`src/rtl/fei4_cmd_tx_pkg.sv`:
```
// FE-I4 command transmitter shared definitions.
// Register addresses, FSM states and the config bundle.
package fei4_cmd_tx_pkg;

  localparam logic [15:0] ADDR_RST      = 16'd0;
  localparam logic [15:0] ADDR_START    = 16'd1;
  localparam logic [15:0] ADDR_SIZE_L   = 16'd2;
  localparam logic [15:0] ADDR_SIZE_H   = 16'd3;
  localparam logic [15:0] ADDR_REP_L    = 16'd4;
  localparam logic [15:0] ADDR_REP_H    = 16'd5;
  localparam logic [15:0] ADDR_GAP      = 16'd6;
  localparam logic [15:0] ADDR_EXT      = 16'd7;
  localparam logic [15:0] ADDR_MEM_BASE = 16'd16;

  typedef enum logic [1:0] {
    IDLE,
    SEND,
    GAP,
    FIN
  } state_t;

  typedef struct packed {
    logic [15:0] size;
    logic [15:0] rep;
    logic [7:0]  gap;
  } cfg_t;

  function automatic logic pick_bit(
    input logic [7:0] b,
    input logic [2:0] k
  );
    return b[3'd7 - k];
  endfunction

endpackage

```
`src/rtl/fei4_cmd_tx_core.sv`:
```
// FE-I4 command serializer: FSM, bit/repeat/divider counters.
// Expects cfg.size already clipped and cfg.rep already >= 1.
module fei4_cmd_tx_core
  import fei4_cmd_tx_pkg::*;
#(
  parameter int CLK_DIV = 4,
  parameter int AW      = 4
) (
  input  logic          clk,
  input  logic          rst_n,
  input  logic          start,
  input  logic          soft_rst,
  input  cfg_t          cfg,
  output logic [AW-1:0] mem_addr,
  input  logic [7:0]    mem_rdata,
  output logic          cmd_data,
  output logic          start_flag,
  output logic          busy,
  output logic          done
);

  localparam logic [7:0] DIV_LAST = 8'(CLK_DIV - 1);

  state_t      state, state_n;
  logic [15:0] bit_cnt, bit_n;
  logic [15:0] rep_cnt, rep_n;
  logic [7:0]  div_cnt, div_n;
  logic        data_n, flag_n, done_n;

  logic [15:0] rd_idx;
  logic        rd_bit;
  logic        last_div;
  logic        last_bit;
  logic        last_gap;
  logic        more_rep;

  assign last_div = div_cnt == DIV_LAST;
  assign last_bit = bit_cnt == cfg.size - 16'd1;
  assign last_gap = bit_cnt == {8'd0, cfg.gap} - 16'd1;
  assign more_rep = rep_cnt < cfg.rep;

  // Look-ahead read: the bit that gets registered onto cmd_data next.
  assign rd_idx = (state == SEND && !last_bit)
                ? bit_cnt + 16'd1 : 16'd0;
  assign mem_addr = AW'(rd_idx >> 3);
  assign rd_bit = pick_bit(mem_rdata, rd_idx[2:0]);

  assign busy = (state == SEND) || (state == GAP);

  always_ff @(posedge clk or negedge rst_n) begin
    if (!rst_n) begin
      state      <= IDLE;
      bit_cnt    <= '0;
      rep_cnt    <= '0;
      div_cnt    <= '0;
      cmd_data   <= 1'b0;
      start_flag <= 1'b0;
      done       <= 1'b0;
    end else begin
      state      <= state_n;
      bit_cnt    <= bit_n;
      rep_cnt    <= rep_n;
      div_cnt    <= div_n;
      cmd_data   <= data_n;
      start_flag <= flag_n;
      done       <= done_n;
    end
  end

  always_comb begin
    state_n = state;
    bit_n   = bit_cnt;
    rep_n   = rep_cnt;
    div_n   = div_cnt;
    data_n  = cmd_data;
    flag_n  = 1'b0;
    done_n  = done;
    unique case (state)
      IDLE: begin
        data_n = 1'b0;
        if (start) begin
          done_n = 1'b0;
          if (cfg.size == 16'd0) begin
            state_n = FIN;
          end else begin
            state_n = SEND;
            bit_n   = '0;
            rep_n   = 16'd1;
            div_n   = '0;
            data_n  = rd_bit;
            flag_n  = 1'b1;
          end
        end
      end
      SEND: begin
        if (!last_div) begin
          div_n = div_cnt + 8'd1;
        end else begin
          div_n = '0;
          if (!last_bit) begin
            bit_n  = bit_cnt + 16'd1;
            data_n = rd_bit;
          end else if (more_rep && cfg.gap != 8'd0) begin
            state_n = GAP;
            bit_n   = '0;
            data_n  = 1'b0;
          end else if (more_rep) begin
            bit_n  = '0;
            rep_n  = rep_cnt + 16'd1;
            data_n = rd_bit;
          end else begin
            state_n = FIN;
            data_n  = 1'b0;
          end
        end
      end
      GAP: begin
        data_n = 1'b0;
        if (!last_div) begin
          div_n = div_cnt + 8'd1;
        end else begin
          div_n = '0;
          if (last_gap) begin
            state_n = SEND;
            bit_n   = '0;
            rep_n   = rep_cnt + 16'd1;
            data_n  = rd_bit;
          end else begin
            bit_n = bit_cnt + 16'd1;
          end
        end
      end
      FIN: begin
        state_n = IDLE;
        data_n  = 1'b0;
        done_n  = 1'b1;
      end
      default: state_n = IDLE;
    endcase
    if (soft_rst) begin
      state_n = IDLE;
      data_n  = 1'b0;
      flag_n  = 1'b0;
      done_n  = 1'b0;
    end
  end

endmodule

```
`src/rtl/fei4_cmd_tx.sv`:
```
// FE-I4 command transmitter: register file, byte buffer, bus decode.
// FEI4_CMD_TX_EXT_TRIG_EN adds EXT_START and the EXT_EN register.
module fei4_cmd_tx
  import fei4_cmd_tx_pkg::*;
#(
  parameter int MEM_BYTES = 16,
  parameter int CLK_DIV   = 4
) (
  input  logic        BUS_CLK,
  input  logic        BUS_RST_N,
  input  logic [15:0] BUS_ADD,
  input  logic [7:0]  BUS_DATA_IN,
  output logic [7:0]  BUS_DATA_OUT,
  input  logic        BUS_WR,
  input  logic        BUS_RD,
`ifdef FEI4_CMD_TX_EXT_TRIG_EN
  input  logic        EXT_START,
`endif
  output logic        CMD_DATA,
  output logic        CMD_READY,
  output logic        CMD_START_FLAG
);

  localparam int AW = $clog2(MEM_BYTES);
  localparam logic [15:0] MEM_BITS = 16'(MEM_BYTES * 8);
  localparam logic [15:0] MEM_END  = 16'(16 + MEM_BYTES);

  logic [7:0]    mem [MEM_BYTES];
  logic [15:0]   size_r;
  logic [15:0]   rep_r;
  logic [7:0]    gap_r;
  logic          mem_hit;
  logic [AW-1:0] mem_off;
  logic [AW-1:0] core_addr;
  logic          bus_start;
  logic          soft_rst;
  logic          ext_start;
  logic          busy;
  logic          done;
  logic          unused_rd;
  cfg_t          cfg;

  assign unused_rd = BUS_RD;

  assign mem_hit = (BUS_ADD >= ADDR_MEM_BASE) && (BUS_ADD < MEM_END);
  assign mem_off = AW'(BUS_ADD - ADDR_MEM_BASE);
  assign bus_start = BUS_WR && BUS_ADD == ADDR_START;
  assign soft_rst  = BUS_WR && BUS_ADD == ADDR_RST;

  always_ff @(posedge BUS_CLK or negedge BUS_RST_N) begin
    if (!BUS_RST_N) begin
      size_r <= '0;
      rep_r  <= 16'd1;
      gap_r  <= '0;
    end else if (BUS_WR) begin
      unique case (BUS_ADD)
        ADDR_SIZE_L: size_r[7:0]  <= BUS_DATA_IN;
        ADDR_SIZE_H: size_r[15:8] <= BUS_DATA_IN;
        ADDR_REP_L:  rep_r[7:0]   <= BUS_DATA_IN;
        ADDR_REP_H:  rep_r[15:8]  <= BUS_DATA_IN;
        ADDR_GAP:    gap_r        <= BUS_DATA_IN;
        default: ;
      endcase
    end
  end

  // Buffer contents survive both resets.
  always_ff @(posedge BUS_CLK) begin
    if (BUS_WR && mem_hit)
      mem[mem_off] <= BUS_DATA_IN;
  end

`ifdef FEI4_CMD_TX_EXT_TRIG_EN
  logic ext_en;
  logic ext_q;

  always_ff @(posedge BUS_CLK or negedge BUS_RST_N) begin
    if (!BUS_RST_N) begin
      ext_en <= 1'b0;
      ext_q  <= 1'b0;
    end else begin
      ext_q <= EXT_START;
      if (BUS_WR && BUS_ADD == ADDR_EXT)
        ext_en <= BUS_DATA_IN[0];
    end
  end

  assign ext_start = EXT_START && !ext_q && ext_en;
`else
  assign ext_start = 1'b0;
`endif

  assign cfg.size = (size_r > MEM_BITS) ? MEM_BITS : size_r;
  assign cfg.rep  = (rep_r == 16'd0) ? 16'd1 : rep_r;
  assign cfg.gap  = gap_r;

  fei4_cmd_tx_core #(
    .CLK_DIV (CLK_DIV),
    .AW      (AW)
  ) u_core (
    .clk        (BUS_CLK),
    .rst_n      (BUS_RST_N),
    .start      (bus_start || ext_start),
    .soft_rst   (soft_rst),
    .cfg        (cfg),
    .mem_addr   (core_addr),
    .mem_rdata  (mem[core_addr]),
    .cmd_data   (CMD_DATA),
    .start_flag (CMD_START_FLAG),
    .busy       (busy),
    .done       (done)
  );

  assign CMD_READY = !busy;

  always_comb begin
    BUS_DATA_OUT = '0;
    unique case (1'b1)
      BUS_ADD == ADDR_START:  BUS_DATA_OUT = {6'b0, done, busy};
      BUS_ADD == ADDR_SIZE_L: BUS_DATA_OUT = size_r[7:0];
      BUS_ADD == ADDR_SIZE_H: BUS_DATA_OUT = size_r[15:8];
      BUS_ADD == ADDR_REP_L:  BUS_DATA_OUT = rep_r[7:0];
      BUS_ADD == ADDR_REP_H:  BUS_DATA_OUT = rep_r[15:8];
      BUS_ADD == ADDR_GAP:    BUS_DATA_OUT = gap_r;
`ifdef FEI4_CMD_TX_EXT_TRIG_EN
      BUS_ADD == ADDR_EXT:    BUS_DATA_OUT = {7'b0, ext_en};
`endif
      mem_hit:                BUS_DATA_OUT = mem[mem_off];
      default: ;
    endcase
  end

endmodule

```
`config.mk`:
```
export PLATFORM = ihp-sg13g2
export DESIGN_NAME = fei4_cmd_tx
export DESIGN_NICKNAME = d
export VERILOG_FILES = /design/src/rtl/fei4_cmd_tx_pkg.sv /design/src/rtl/fei4_cmd_tx_core.sv /design/src/rtl/fei4_cmd_tx.sv
export SDC_FILE = /design/constraint.sdc
export NUM_CORES = 1
export LEC_CHECK = 0
export ABC_CLOCK_PERIOD_IN_PS = 3860
export BUFFER_PORTS_ARGS = -buffer_cell sg13g2_buf_4
export CAP_MARGIN = 10
export CORE_MARGIN = 25
export CORE_UTILIZATION = 30
export DETAILED_ROUTE_END_ITERATION = 10
export PLACE_DENSITY = 0.45
export SLEW_MARGIN = 0
export SYNTH_ARGS = -nofsm -noshare
export SYNTH_HDL_FRONTEND = slang
export SYNTH_HIERARCHICAL = 1
export SYNTH_SLANG_ARGS = --single-unit
```
`constraint.sdc`:
```
create_clock -name BUS_CLK -period 3.86 [get_ports BUS_CLK]
set_input_delay 0.965 -clock BUS_CLK [delete_from_list [all_inputs] [get_ports BUS_CLK]]
set_output_delay 0.965 -clock BUS_CLK [all_outputs]
set_load 0.05 [all_outputs]
```
==> results of run 1 <==
[registers in the layout (all words and copies together), names as in the netlist]
register	count
mem	128
rep_r	16
size_r	16
u_core/bit_cnt	16
u_core/rep_cnt	16
gap_r	8
u_core/div_cnt	8
u_core/state	2
u_core/cmd_data	1
u_core/done	1
u_core/start_flag	1
[kinds of logic after synthesis]
kind of cell,after synthesis,share of synthesized area (%)
other cells,2,0.05968
buf+inv,159,6.661
compound gates,119,5.361
flops,213,42.90
mux,284,27.20
xor+xnor,29,1.731
simple gates,408,16.08
[worst max-delay path: stages (launching register included)]
cell	delay, ns
dfrbpq_1	0.20
nor4_2	0.16
nand2_1	0.10
a21oi_1	0.15
buf_1	0.13
and2_1	0.16
xor2_1	0.16
and4_1	0.18
nor3_1	0.07
nor4_2	0.17
and4_1	0.21
nand2b_1	0.16
nor2_1	0.10
buf_8	0.11
buf_2	0.12
mux4_1	0.23
mux4_1	0.16
mux2_1	0.12
a22oi_1	0.12
o21ai_1	0.23
nand3b_1	0.12
and4_1	0.12
nor4_1	0.10
[power by group through the flow]
stage	logic (mW)	registers, mW	clock network (mW)
floorplan	0.108	2.98	0
global placement	0.159	2.98	0
detailed placement	0.159	2.98	0
CTS	0.160	2.95	1.98
global route	0.175	2.95	2.06
finish	0.160	2.95	1.96
[metrics by stage]
step | total power [mW] | cell area, sq um
after detailed placement | 3.136 | 25680
after global placement | 3.135 | 25680
after CTS | 5.093 | 27200
after global routing | 5.191 | 27250
after floorplan | 3.085 | 25440
final | 5.073 | 27250
[final cells by class]
cell class,count,area (sq um),share of cell area (%)
tie,156,1132,4.155
clock buffer,34,1520,5.580
sequential,213,10430,38.29
inverter,44,241.3,0.8855
multi-input combinational,840,12290,45.10
timing repair buffer,172,1631,5.986
[layout by cell type, fill, tap and decap left out, types with 32 or more instances in the layout]
cell type,netlist,layout
tiehi,1,128
nand4_1,40,40
nor2_1,86,84
buf_16,2,33
o21ai_1,43,43
nand3_1,40,40
mux4_1,72,72
mux2_1,197,197
a221oi_1,32,32
dfrbpq_1,213,213
buf_1,52,116
nand2_1,69,69
inv_1,43,43
buf_4,15,41
[layer usage]
metal / global-route usage (%) / routed length (um) / up-vias
Metal1: - / - / 5024
Metal4: 0.09079 / 745 / 2
Metal3: 10.53 / 24950 / 121
Metal2: 14.72 / 28350 / 4482
Metal5: 0 / 11 / -
[worst paths after layout]
kind / start / end / depth (start not counted)
min reg2reg: u_core/div_cnt[0] / u_core/div_cnt[0] / 1
min: u_core/div_cnt[0] / u_core/div_cnt[0] / 1
min in group asynchronous: BUS_RST_N / u_core/rep_cnt[12] / 1
max in group asynchronous: BUS_RST_N / size_r[1] / 5
max: size_r[14] / u_core/cmd_data / 22
max reg2reg: size_r[14] / u_core/cmd_data / 22
[what timing repair did]
| item | CTS | global route |
|---|---|---|
| setup endpoints to repair | 0 | 1 |
| hold endpoints to repair | 0 | 0 |
| resized for setup | 0 | 6 |
| setup buffers | 0 | 2 |
==> metrics.md, run 1 <==
| Metric | Value |
|---|---|
| Antenna Cells | 0 |
| Area contributors post-synth | dfrbpq_1 (43%), mux2_1 (15%), mux4_1 (11%), nor2_1 (2.6%), nand2_1 (2.1%) |
| Hold slack | 0.3021 ns |
| 1st-pass router iterations | 4 |
| Clock transition at path regs | 0.03 ns |
| Starting Density | 30.60% |
| Skew final | 0.006063 ns |
| Tmin final | 3.533 ns |
| CP Data Required Time | 3.97 ns |
| Starting DRT DRC Count | 562 |
| H-tree depth | 2 |
| Vias per cell | 6.600 |
| Pint | 4.283 mW |
| CP endpoint kind | flop |
| Max Fclk | 283.1 MHz |
| Sequential share of power | 58.2% |
| Synthesis warning total | 4 |
| Final period util | 91.52% |
| Worst skew pair latency | 0.26 ns |
| # fillers | 5049 |
| Sw frac | 15.52% |
| Synth Cell Area | 24320 sq um |
| RSZ-0062 raised after global routing | false |
| # IOs | 39 |
| Pin count of the biggest net entering global routing | 9 |
| Static Leak | 3408 nW |
| Ys flop type | dfrbpq_1 |
| Unique masters post-synth | 42 |
| Slew margin rel. | 68.81% |
| Final worst-path setup slack | 0.3271 ns |
| Mean Syn Cell Area | 20.04 sq um |
| Synth area leader | dfrbpq_1 |
| R2R Setup Slk | 0.33 ns |
| Area grow syn2layout | 12.03% |
| Via count | 9629 |
| Die outline width | 334.7 um |
| Setup-violating endpoint count in the final report | 0 |
| Peak supply drop | 1835 uV |
| Die area | 112100 sq um |
| Psw | 787.1 uW |
| Nets | 1487 |
| P per Cell Area | 186.2 nW/um^2 |
| TNS Setup | 0 ns |
| Actual slew at the worst max-slew pin | 0.7822 ns |
| Status | complete, no violations |
| Total CTS buffers | 32 |
| Worst-path maximum fanout | 7 |
| Syn Inst Count | 1214 |
| GPL Wtd Cong | 0.4775 |
| Hold crit path type | reg2reg |
| Place WS | 0.09778 ns |
| Flop and latch count out of synthesis | 213 |
| Placed cell count | 1423 |
| Die height | 334.7 um |
| Antenna-violating nets left | 0 |
| Sequential share of the synthesized area | 42.90% |
| Well Taps | 0 |
| Yosys top cell area share | 42.90% |
| Initial antenna violation count | 0 |
| CTS sink cnt | 213 |
| Non-Filler Instances | 1459 |
| Crit path kind | reg2reg |
| Top-count cell post-synth | dfrbpq_1 |
| Row count | 74 |
| CP Launch Type | flop |
| Max-Cap Viols | 0 |
| Vias in the first global route | 10180 |
| Comb power frac | 3.2% |
| Root Buffer | buf_16 |
| Final-report max-slew violation count | 0 |
| Routed WL per cell | 37.05 um |
| DRT Wirelength | 54060 um |
| Worst path arrival time | 3.64 ns |
| DRC viols | 0 |
| CORE AREA | 79490 sq um |
| Hold Fails Final Rpt | 0 |
| Hold-fix buffers, CTS | 0 |
| Max-fanout violation count | 0 |
| Grt ovf | 0 |
| I/O Buffers | 37 |
| HPWL Detailed | 40920 um |
| TritonCTS clock tree | built |
| Global-route wire length before repair | 79540 um |
| Maximum clock path buffer count | 3 |
| Clock power share | 38.6% |
| Final Util | 34.28% |
| Layout cell share with drive strength beyond 1 | 10.49% |
| Gr usage total | 6.237% |
| Synth cell count leaders | dfrbpq_1 (213), mux2_1 (197), nor2_1 (86), mux4_1 (72), nand2_1 (69) |
(Power assumes the default switching activity.)
==> inputs of run 2 (changes only) <==
CAP_MARGIN = 0   (was 10)
CELL_PAD_IN_SITES_DETAIL_PLACEMENT = 1   (was unset)
CELL_PAD_IN_SITES_GLOBAL_PLACEMENT = 1   (was unset)
CTS_CLUSTER_SIZE = 6   (was unset)
PLACE_DENSITY = 0.51   (was 0.45)
==> run 2 against run 1 <==
  * Sequential power about the same
  * Wire length up 5.6%
  * Clock skew up 0.0022 ns
  * Register-to-register slack about the same
==> metrics.md, run 2 (synthesis gave the netlist of run 1 again) <==
| Metric | Value |
|---|---|
| Status | complete, no violations |
| Layout cell share with drive strength beyond 1 | 11.16% |
| Static Leak | 3289 nW |
| Hold-fix buffers, CTS | 0 |
| Initial antenna violation count | 0 |
| Tmin final | 3.536 ns |
| Final period util | 91.60% |
| Root Buffer | buf_16 |
| Max-fanout violation count | 0 |
| Final Util | 35.14% |
| Well Taps | 0 |
| Most common cell after layout, fill and taps aside | dfrbpq_1 |
| Setup-violating endpoint count in the final report | 0 |
| DRT Wirelength | 57080 um |
| Metal4 GRT Util | 0% |
| Starting Density | 30.60% |
| Final-report max-slew violation count | 0 |
| Global-route wire length before repair | 84460 um |
| I/O Buffers | 37 |
| H-tree depth | 3 |
| Clock transition at path regs | 0.03 ns |
| Grt ovf | 0 |
| Layer with the highest usage | Metal2 |
| Die area | 112100 sq um |
| Crit path kind | reg2reg |
| Slew margin rel. | 66.67% |
| Antenna Cells | 0 |
| Max-Cap Viols | 0 |
| GPL Wtd Cong | 0.4622 |
| Maximum clock path buffer count | 3 |
| Reg2reg start | size_r[14] |
| Peak supply drop | 2619 uV |
| Area grow syn2layout | 14.81% |
| 1st-pass router iterations | 4 |
| Nets | 1494 |
| Hold Path Origin | u_core/div_cnt[1] |
| Max Fclk | 282.8 MHz |
| Gr usage total | 6.674% |
| Metal3 usage | 10.49% |
| Routed WL per cell | 38.86 um |
| Total CTS buffers | 45 |
| Vias per cell | 6.600 |
| Worst skew pair latency | 0.27 ns |
| CTS sink cnt | 213 |
| R2R Setup Slk | 0.32 ns |
| Actual slew at the worst max-slew pin | 0.8358 ns |
| DRC viols | 0 |
| Placed cell count | 1418 |
| Via count | 9696 |
| Hold slack | 0.3126 ns |
| CP Data Required Time | 3.99 ns |
| Skew final | 0.008229 ns |
| Reg with most FFs | mem |
| TNS Setup | 0 ns |
| Hold crit path type | reg2reg |
| Most frequent cells in the layout | dfrbpq_1 (213), mux2_1 (197), tiehi (128) |
| Hold Path Cell Cnt | 2 |
| P per Cell Area | 207.9 nW/um^2 |
| FF-to-FF End | u_core/cmd_data |
| Grt Metal2 use | 16.83% |
| Max reg flops | 128 |
| # IOs | 39 |
| Pin count of the biggest net entering global routing | 9 |
| Hold Fails Final Rpt | 0 |
| Worst-path maximum fanout | 8 |
| Starting DRT DRC Count | 511 |
| CP Launch Type | flop |
| Non-Filler Instances | 1469 |
| CORE AREA | 79490 sq um |
| Die outline width | 334.7 um |
| CP endpoint kind | flop |
| TritonCTS clock tree | built |
| Row count | 74 |
| Reg2Reg Depth | 22 |
| Hold Path Sink | u_core/div_cnt[1] |
| Worst path arrival time | 3.66 ns |
| Die height | 334.7 um |
| HPWL Detailed | 42990 um |
| RSZ-0062 raised after global routing | false |
| Overall power | 5.807 mW |
| Vias in the first global route | 10560 |
| Antenna-violating nets left | 0 |
[run 2: cell type report]
| cell class | instances | area, sq um |
|---|---|---|
| flip-flops and latches | 213 | 10430 |
| tie cells | 156 | 1132 |
| clock buffers | 50 | 2246 |
| repair buffers | 166 | 1598 |
| inverters | 44 | 241.3 |
| fillers | 5312 | 51560 |
| multi-input cells | 840 | 12270 |
[run 2: worst max-delay path by stage]
stage | startpoint | end | slack, ns | cells after the start
after global placement | size_r[4] | u_core/cmd_data | 0.14 | 22
after CTS | size_r[4] | u_core/cmd_data | 0.12 | 22
after floorplan | BUS_ADD[1] | BUS_DATA_OUT[5] | 0.80 | 6
after global routing | size_r[13] | u_core/cmd_data | 0.009 | 22
after detailed placement | size_r[4] | u_core/cmd_data | 0.11 | 22
final | size_r[14] | u_core/cmd_data | 0.32 | 22
[run 2: stage by stage]
step | worst slack (ns) | instance area, sq um
2_1_floorplan | 0.8024 | 25440
3_3_place_gp | 0.1430 | 25650
3_5_place_dp | 0.1115 | 25650
4_1_cts | 0.1187 | 27900
5_1_grt | 0.009165 | 27930
6_report | 0.3242 | 27930
[run 2: timing repair]
| action | CTS | global route |
|---|---|---|
| gates resized for setup | 0 | 4 |
| setup buffers | 0 | 1 |
| endpoints found under the setup margin | 0 | 1 |
[run 2: critical path, stage by stage, from the launching register on]
cell and delay [ns]:
dfrbpq_1 0.19, nor4_1 0.21, nand2_1 0.15, or2_2 0.21, nor4_2 0.22, nand4_1 0.15
buf_2 0.12, mux2_1 0.16, a221oi_1 0.11, and4_1 0.13, nand2b_2 0.15, nor2_1 0.14
buf_8 0.14, buf_8 0.11, buf_8 0.11, mux4_1 0.23, mux4_1 0.22, mux2_1 0.16
a22oi_1 0.10, o21ai_1 0.11, nand3b_1 0.07, and4_1 0.17, nor4_1 0.04
[run 2: where the power goes]
part	internal [mW]	total, mW	switching [mW]
clock	1.86	2.69	0.827
combinational	0.0689	0.161	0.0922
sequential	2.95	2.95	0.00161
[run 2: per-layer routing]
metal / part of all wire (%) / wire length, um / vias up
Metal2: 56 / 31700 / 4553
Metal1: - / - / 5051
Metal3: 43 / 24580 / 90
Metal5: 0.0018 / 1 / -
Metal4: 1.4 / 798 / 2
==> inputs of run 3 (changes only) <==
GPL_ROUTABILITY_DRIVEN = 0   (was unset)
HOLD_SLACK_MARGIN = 0.02   (was unset)
REMOVE_ABC_BUFFERS = 1   (was unset)
==> run 3 against run 2 <==
  * Register-to-register slack better by 0.04 ns
  * Sequential cell count stayed put
  * Core utilization hardly changed
  * Fmax is 1.3% higher
  * Clock skew is 0.0010 ns lower
  * Critical path depth is 2 higher
  * Count of clock-buffer cells in the layout stayed put
  * Wire length is 2.0% lower
==> metrics.md, run 3 (synthesis gave the netlist of run 1 again) <==
| Metric | Value |
|---|---|
| Worst skew pair latency | 0.27 ns |
| Final worst-path setup slack | 0.3690 ns |
| Die area | 112100 sq um |
| CP Launch Type | flop |
| DRC viols | 0 |
| CTS sink cnt | 213 |
| Static Leak | 3284 nW |
| Worst-path maximum fanout | 7 |
| Final Util | 35.16% |
| CP dominant cell by count | and4_1 |
| H-tree depth | 3 |
| Row count | 74 |
| Max Fclk | 286.4 MHz |
| Clock transition at path regs | 0.02 ns |
| Non-Filler Instances | 1470 |
| Most frequent cells in the layout | dfrbpq_1 (213), mux2_1 (197), tiehi (128) |
| Starting DRT DRC Count | 426 |
| Setup-violating endpoint count in the final report | 0 |
| Hold slack | 0.3004 ns |
| Most common cell after layout, fill and taps aside | dfrbpq_1 |
| Initial antenna violation count | 0 |
| Critical path cell sequence | nor3_1 -> nand2_1 -> a21oi_2 -> and2_1 -> nor3_2 -> buf_1 -> and4_1 -> nor3_1 -> nor4_1 -> and4_1 -> nand2b_1 -> nor2_1 -> buf_8 -> buf_8 -> buf_2 -> mux4_1 -> mux4_1 -> nand2_1 -> o21ai_1 -> a22oi_1 -> o21ai_1 -> nand3b_1 -> and4_1 -> nor4_1 |
| Crit path buf inv count | 4 |
| Hold crit path type | reg2reg |
| Tmin final | 3.491 ns |
| Max reg flops | 128 |
| Crit path kind | reg2reg |
| Total CTS buffers | 45 |
| DRT Wirelength | 55950 um |
| CP endpoint kind | flop |
| Placed cell count | 1419 |
| CORE AREA | 79490 sq um |
| Hold-fix buffers, CTS | 0 |
| Nets | 1495 |
| Reg with most FFs | mem |
| Well Taps | 0 |
| Worst path arrival time | 3.61 ns |
| Hold Fails Final Rpt | 0 |
| Actual slew at the worst max-slew pin | 0.6709 ns |
| Starting Density | 30.60% |
| Vias per cell | 6.625 |
| Pin count of the biggest net entering global routing | 9 |
| Routed WL per cell | 38.06 um |
| Place WS | 0.1686 ns |
| Final period util | 90.44% |
| Peak supply drop | 7203 uV |
| Die outline width | 334.7 um |
| Die height | 334.7 um |
| HPWL Detailed | 41950 um |
| Antenna-violating nets left | 0 |
| P per Cell Area | 207.1 nW/um^2 |
| Via count | 9739 |
| Max-fanout violation count | 0 |
| Root Buffer | buf_16 |
| Skew final | 0.007189 ns |
| Gr usage total | 6.494% |
| CP top delay family | simple AND/OR/NAND/NOR gates |
| Grt ovf | 0 |
| RSZ-0062 raised after global routing | false |
| Max incr delay on CP | 0.25 ns |
| CP Data Required Time | 3.98 ns |
| TritonCTS clock tree | built |
| Max-Cap Viols | 0 |
| Maximum clock path buffer count | 3 |
| Status | complete, no violations |
| Area grow syn2layout | 14.91% |
| Highest-delay cell along the critical path | nor4_1 |
| # IOs | 39 |
| Antenna Cells | 0 |
| Final-report max-slew violation count | 0 |
| Layout cell share with drive strength beyond 1 | 11.63% |
| Global-route wire length before repair | 82620 um |
| 1st-pass router iterations | 4 |
| Vias in the first global route | 10430 |
| I/O Buffers | 37 |
| Slew margin rel. | 73.24% |
[run 3: per-layer routing]
| metal | vias up | wire [um] | global-route usage, % |
|---|---|---|---|
| Metal3 | 65 | 25260 | 10.61 |
| Metal5 | - | 0 | 0 |
| Metal1 | 5050 | - | - |
| Metal4 | 0 | 328 | 0 |
| Metal2 | 4624 | 30360 | 15.87 |
[run 3: cell type report]
type	count	area, sq um
clock buffer	50	2246
fill	5335	51530
inverter	44	241.3
multi-input combinational	840	12280
sequential	213	10430
tie	156	1132
timing repair buffer	167	1615
[run 3: power by group]
group	switching, mW	internal (mW)
clock	0.809	1.86
combinational	0.0906	0.0699
sequential	0.00154	2.95
total	0.901	4.88
[run 3: final timing paths]
kind | slack [ns] | end | startpoint | depth (start not counted)
worst min-delay path | 0.30 | u_core/div_cnt[0] | u_core/div_cnt[0] | 1
max in group asynchronous | 2.10 | size_r[2] | BUS_RST_N | 4
worst max register to register | 0.37 | u_core/cmd_data | size_r[6] | 24
worst max-delay path | 0.37 | u_core/cmd_data | size_r[6] | 24
min in group asynchronous | 0.91 | rep_r[12] | BUS_RST_N | 1
worst min register to register | 0.30 | u_core/div_cnt[0] | u_core/div_cnt[0] | 1
[run 3: what timing repair did]
action / CTS / global route
gates resized for setup: 0 / 4
setup buffers: 0 / 1
endpoints found under the setup margin: 0 / 1
[run 3: metrics by stage]
step / total power, mW / setup TNS [ns] / area [sq um]
after floorplan: 3.046 / -3.469 / 24060
after global placement: 3.135 / 0 / 25670
after detailed placement: 3.136 / 0 / 25670
after CTS: 5.805 / 0 / 27920
after global routing: 5.920 / 0 / 27950
final: 5.788 / 0 / 27950
